--- config.mk ---
export PLATFORM = asap7
export DESIGN_NAME = gshare_predictor
export DESIGN_NICKNAME = d
export VERILOG_FILES = /design/src/rtl/gshare_predictor.sv
export SDC_FILE = /design/constraint.sdc
export NUM_CORES = 1
export LEC_CHECK = 0
export BUFFER_PORTS_ARGS = -buffer_cell BUFx2_ASAP7_75t_R
export CAP_MARGIN = 30
export CORE_ASPECT_RATIO = 2
export CORE_MARGIN = 1
export CORE_UTILIZATION = 55
export CORNER = TC
export CTS_BUF_LIST = BUFx8_ASAP7_75t_R BUFx16f_ASAP7_75t_R
export DETAILED_ROUTE_END_ITERATION = 10
export GPL_TIMING_DRIVEN = 0
export PLACE_DENSITY = 0.82
export REMOVE_ABC_BUFFERS = 1
export SLEW_MARGIN = 20
export SYNTH_ARGS = -nofsm -noshare
export SYNTH_HDL_FRONTEND = slang
export SYNTH_SLANG_ARGS = --single-unit
--- constraint.sdc ---
# times in ps, capacitances in fF
create_clock -name clk -period 1800 [get_ports clk]
set_input_delay 540 -clock clk [delete_from_list [all_inputs] [get_ports clk]]
set_output_delay 540 -clock clk [all_outputs]
set_load 3 [all_outputs]
--- src/rtl/gshare_predictor.sv ---
// Dual-slot gshare branch predictor: XOR-indexed pattern history table of
// saturating counters, speculative global history, misprediction recovery.
module gshare_predictor #(
  parameter int ADDR_W   = 8,
  parameter int IDX_W    = 5,
  parameter int HIST_W   = 5,
  parameter int CTR_W    = 2,
  parameter int INIT_CTR = 1
) (
  input  logic              clk,
  input  logic              rst,
  input  logic              fetch_valid,
  input  logic [ADDR_W-1:0] InstrAddr_F1,
  input  logic [ADDR_W-1:0] InstrAddr_F2,
  input  logic              is_branch1,
  input  logic              is_branch2,
  output logic              prediction1,
  output logic              prediction2,
  output logic [HIST_W-1:0] ghr_F1,
  output logic [HIST_W-1:0] ghr_F2,
  input  logic              update_signal1,
  input  logic              update_signal2,
  input  logic [ADDR_W-1:0] InstrAddr_E1,
  input  logic [ADDR_W-1:0] InstrAddr_E2,
  input  logic [HIST_W-1:0] ghr_E1,
  input  logic [HIST_W-1:0] ghr_E2,
  input  logic              actual_outcome1,
  input  logic              actual_outcome2,
  input  logic              mispredict1,
  input  logic              mispredict2
);

  localparam int              ENTRIES  = 1 << IDX_W;
  localparam logic [CTR_W-1:0] CTR_MAX  = '1;
  localparam logic [CTR_W-1:0] CTR_MIN  = '0;
  localparam logic [CTR_W-1:0] CTR_INIT = CTR_W'(INIT_CTR);

  function automatic logic [IDX_W-1:0] f_idx(input logic [ADDR_W-1:0] a,
                                             input logic [HIST_W-1:0] h);
    return a[IDX_W-1:0] ^ IDX_W'(h);
  endfunction

  // Shift written without a [HIST_W-2:0] slice so HIST_W=1 elaborates.
  function automatic logic [HIST_W-1:0] f_shift(input logic [HIST_W-1:0] h,
                                                input logic b);
    logic [HIST_W-1:0] r;
    r    = h << 1;
    r[0] = b;
    return r;
  endfunction

  function automatic logic [CTR_W-1:0] f_sat(input logic [CTR_W-1:0] c,
                                             input logic taken);
    logic [CTR_W-1:0] r;
    r = c;
    if (taken) begin
      if (c != CTR_MAX) r = c + 1'b1;
    end else begin
      if (c != CTR_MIN) r = c - 1'b1;
    end
    return r;
  endfunction

  logic [CTR_W-1:0]  r_pht [ENTRIES];
  logic [HIST_W-1:0] r_ghr;

  logic [IDX_W-1:0]  w_idx_f1, w_idx_f2, w_idx_e1, w_idx_e2;
  logic [HIST_W-1:0] w_ghr_f2, w_ghr_fetch, w_ghr_nxt;
  logic              w_pred1, w_pred2_raw, w_pred2;
  logic              w_wr1, w_wr2, w_rec1, w_rec2;
  logic [CTR_W-1:0]  w_ctr_e1, w_base_e2, w_ctr_e2;

  // Fetch side: slot 2 sees history already extended by slot 1's guess.
  always_comb begin
    w_idx_f1    = f_idx(InstrAddr_F1, r_ghr);
    w_pred1     = r_pht[w_idx_f1][CTR_W-1] & is_branch1;
    w_ghr_f2    = is_branch1 ? f_shift(r_ghr, w_pred1) : r_ghr;
    w_idx_f2    = f_idx(InstrAddr_F2, w_ghr_f2);
    w_pred2_raw = r_pht[w_idx_f2][CTR_W-1] & is_branch2;
    w_pred2     = w_pred2_raw & ~w_pred1;
    w_ghr_fetch = (is_branch2 && !w_pred1) ? f_shift(w_ghr_f2, w_pred2) : w_ghr_f2;
  end

  assign prediction1 = w_pred1;
  assign prediction2 = w_pred2;
  assign ghr_F1      = r_ghr;
  assign ghr_F2      = w_ghr_f2;

  // Execute side: slot 2 is wrong-path whenever slot 1 mispredicted.
  always_comb begin
    w_wr1     = update_signal1;
    w_rec1    = update_signal1 & mispredict1;
    w_wr2     = update_signal2 & ~w_rec1;
    w_rec2    = w_wr2 & mispredict2;
    w_idx_e1  = f_idx(InstrAddr_E1, ghr_E1);
    w_idx_e2  = f_idx(InstrAddr_E2, ghr_E2);
    w_ctr_e1  = f_sat(r_pht[w_idx_e1], actual_outcome1);
    w_base_e2 = (w_wr1 && (w_idx_e1 == w_idx_e2)) ? w_ctr_e1 : r_pht[w_idx_e2];
    w_ctr_e2  = f_sat(w_base_e2, actual_outcome2);
  end

  always_comb begin
    w_ghr_nxt = r_ghr;
    if (w_rec1)           w_ghr_nxt = f_shift(ghr_E1, actual_outcome1);
    else if (w_rec2)      w_ghr_nxt = f_shift(ghr_E2, actual_outcome2);
    else if (fetch_valid) w_ghr_nxt = w_ghr_fetch;
  end

  // On a shared index slot 2's write lands last and already includes slot 1.
  always_ff @(posedge clk or negedge rst) begin
    if (!rst) begin
      for (int i = 0; i < ENTRIES; i++) r_pht[i] <= CTR_INIT;
      r_ghr <= '0;
    end else begin
      if (w_wr1) r_pht[w_idx_e1] <= w_ctr_e1;
      if (w_wr2) r_pht[w_idx_e2] <= w_ctr_e2;
      r_ghr <= w_ghr_nxt;
    end
  end

  generate
    if (ADDR_W > IDX_W) begin : g_addr_hi
      logic w_unused_addr_hi;
      assign w_unused_addr_hi = ^{InstrAddr_F1[ADDR_W-1:IDX_W], InstrAddr_F2[ADDR_W-1:IDX_W],
                                  InstrAddr_E1[ADDR_W-1:IDX_W], InstrAddr_E2[ADDR_W-1:IDX_W]};
    end
  endgenerate

endmodule

==> flow_metrics.py <==
metrics = {
    "power_and_ir_drop": {
        "p_int_uw": 196,
        "pwr-share-clk_pct": 10.5,
        "p_per_area_nw_per_um2": 2940,
        "leakagePower_nw": 81.5,
        "switching_power_uw": 158,
        "p_total_uw": 354,
        "switching_share_pct": 44.6,
        "seq_power_share_pct": 31.0,
        "irDropWorstVdd_mv": 1.16,
        "power_frac_comb_pct": 58.5,
    },
    "synthesis": {
        "synth_top_area_cell": "DFFASRHQNx1",
        "synth.cell_area_sq_um": 111,
        "netlist_instances": 944,
        "yosysSeqAreaShare_pct": 23.5,
        "synth.avg_cell_area_sq_um": 0.118,
        "synth_common_cells": "NAND2x1, AO21x1, OA211x2",
        "synthArstFlopShare_pct": 100,
        "synth_seq_cells": 69,
        "ys_types": 40,
        "synth_most_common_cell": "NAND2x1",
        "yosysTopAreaCellShare_pct": 23.5,
        "yosysWarnings": 1,
        "synthTopCellsByArea": "DFFASRHQNx1, NAND2x1, OA211x2",
        "yosys_most_used_dff": "DFFASRHQNx1",
    },
    "final_layout": {
        "antenna_cells": 0,
        "fin_nets": 1062,
        "synthToLayoutAreaGrowth_pct": 8.05,
        "stdcell_count": 1161,
        "drive_gt1_share_pct": 30.4,
    },
    "cts": {
        "cts_buffers": 9,
        "cts.clk_slew.worst_paths_ps": 16,
        "cts_setup_buffers": 0,
        "cts_tree": "built",
        "cts.path.max_buffers": 2,
        "ctsHoldBuffers": 0,
        "clockRootBuffer": "BUFx8",
        "clk_latency_ps": 55,
        "cts_sinks": 69,
        "htreeDepth": 3,
        "post_cts_resized": 0,
    },
    "placed_design": {
        "place_congestion": 0.617,
        "numPortBuffers": 52,
        "placed_cells": 1146,
        "hpwlAfterDp_mm": 2.10,
    },
    "run": {
        "cap_violations": 0,
    },
    "drt": {
        "wirelength_m2_um": 854,
        "dr.first_iter.drc_count": 316,
        "dr.pass1.iters": 4,
        "drtAntennaViolNets": 0,
        "route.m4.wl_um": 385,
        "wl_m3_mm": 1.56,
        "viasPerCell": 8.13,
        "dr_total_vias": 9436,
        "postRouteWirelength_mm": 2.91,
        "drc": 0,
        "wl_per_cell_um": 2.51,
    },
    "die": {
        "dieArea_sq_um": 267,
        "core_sq_um": 200,
        "die_y_um": 22.1,
        "die_w_um": 12.1,
        "row_count": 74,
        "ios": 65,
        "start_util_pct": 55.8,
    },
    "sta": {
        "fmax_mhz": 666,
        "fin_tns_setup_ps": 0,
        "min_period_ps": 1502,
        "hold_viol_final": 0,
        "setup_violations": 0,
        "slew-limit-headroom_pct": 22.0,
        "rsz0062_at_grt": "no",
        "tightest_slew_ps": 250,
        "period_share_pct": 83.4,
        "clock_skew_ps": 3.91,
        "whs_ps": 79.6,
        "finalMaxSlewViolations": 0,
    },
    "setup_path": {
        "path_cells": "BUFx2 > INVx1 > AO21x1 > XOR2x2 > INVx1 > OA211x2 > AO21x1 > OR4x1 > OA211x2 > NAND2x1 > NOR2x1 > BUFx2",
        "worst_setup_path_start_kind": "input pin",
        "crit_required_ps": 1260,
        "critPathSlowestCell": "XOR2x2",
        "critical_path_buf_inv_count": 4,
        "worstPathMaxFanout": 13,
        "crit_type": "in2out",
        "cp_top_family": "compound AO/OA/AOI/OAI gates",
        "end_kind": "primary output",
        "cp_data_arrival_time_ps": 962,
        "max_stage_delay_ps": 60,
    },
    "global_routing": {
        "grt_usage_pct": 13.0,
        "grt_pass1_vias": 8584,
        "grt.overflow.total": 0,
        "grt_max_degree": 53,
        "grt_pass1_wl_mm": 4.43,
    },
    "min_path": {
        "hp-class": "reg2reg",
    },
    "run_status": {
        "status": "complete, no violations",
    },
}
registers in the layout, summed over array words and instances, names as in the netlist:
register	flops
r_pht	64
ghr_F1	5
power by group through the flow:
stage               registers (mW)  logic (mW)  clock network (mW)
CTS                          0.109       0.204              0.0370
floorplan                    0.102       0.175                   0
detailed placement           0.111       0.203                   0
global route                 0.111       0.215              0.0382
global placement             0.110       0.199                   0
finish                       0.110       0.207              0.0371
cells by family (layout without fill, tap and decap cells):
group | count (synthesis) | count (layout) | synth area share [%]
buffers and inverters | 147 | 148 | 7.89
flip-flops | 69 | 69 | 23.5
AO/OA/AOI/OAI | 320 | 320 | 32.7
XOR/XNOR | 41 | 41 | 5.92
adder cells (fa/ha/maj) | 5 | 5 | 0.589
other | 1 | 69 | 0.0393
AND/OR/NAND/NOR | 361 | 361 | 29.3
worst reg2reg max path, stage delays in order (launching register included):
cell and delay [ps]:
DFFASRHQNx1 90, NAND2x1 18, OA211x2 36, OA21x2 27, OR4x1 40, NOR2x1 22, MAJx2 94, AOI21x1 36
MAJx2 90, INVx2 66, OA21x2 39
metrics by stage:
step / cell area (sq um) / util [%] / worst slack [ps]
floorplan: 109 / - / 381
global placement: 117 / 58.7 / 308
detailed placement: 118 / 59.3 / 306
CTS: 120 / 60.3 / 305
global route: 120 / 60.3 / 284
finish: 120 / 60.3 / 298
worst paths after layout:
path / end / cells past startpoint / from / slack, ps
min: r_pht[20] / 3 / r_pht[20] / 80
min in group asynchronous: r_pht[37] / 1 / rst / 490
max reg2reg: r_pht[18] / 10 / r_pht[33] / 1221
max: prediction2 / 12 / is_branch1 / 298
max in group asynchronous: r_pht[62] / 2 / rst / 1215
min reg2reg: r_pht[20] / 3 / r_pht[20] / 80
routing by layer:
metal  vias to the layer above  track usage, %  part of all wire, %
M7                           -               0                    0
M6                           0               0                0.034
M5                           2            3.38                  3.6
M4                          88            2.35                   13
M3                         857            29.6                   54
M2                        5096            27.3                   29
M1                        3393               -                    -
layout make-up:
| type | count | area (sq um) |
|---|---|---|
| fill | 1077 | 79.2 |
| multi-input combinational | 727 | 76.4 |
| tie | 69 | 3.02 |
| clock buffer | 9 | 1.57 |
| sequential | 69 | 26.2 |
| clock inverter | 6 | 0.481 |
| timing repair buffer | 56 | 5.03 |
| tap | 148 | 4.32 |
| inverter | 77 | 3.38 |
placed cells by master (no fill, tap or decap), types with 2 or more instances in the layout:
cell | synthesis | routed
AOI21x1 | 37 | 37
NOR2x1 | 42 | 42
XNOR2x2 | 22 | 22
BUFx16f | 0 | 3
OR2x2 | 8 | 8
NOR3x1 | 7 | 7
BUFx2 | 63 | 51
BUFx8 | 0 | 9
MAJx2 | 5 | 5
OR3x1 | 12 | 12
INVx4 | 0 | 2
AO33x2 | 8 | 8
OA211x2 | 81 | 81
OR4x1 | 9 | 9
TIEHIx1 | 1 | 69
AOI211x1 | 11 | 11
OAI21x1 | 9 | 9
AND2x2 | 53 | 53
INVx1 | 76 | 76
NAND2x1 | 161 | 161
XOR2x2 | 18 | 18
OA21x2 | 35 | 35
AO21x1 | 93 | 93
AO221x1 | 35 | 35
AND3x1 | 55 | 55
AND4x1 | 11 | 11
INVx2 | 1 | 3
AO22x1 | 3 | 3
DFFASRHQNx1 | 69 | 69
AO32x1 | 2 | 2
Power figures use the tool's default switching activity.
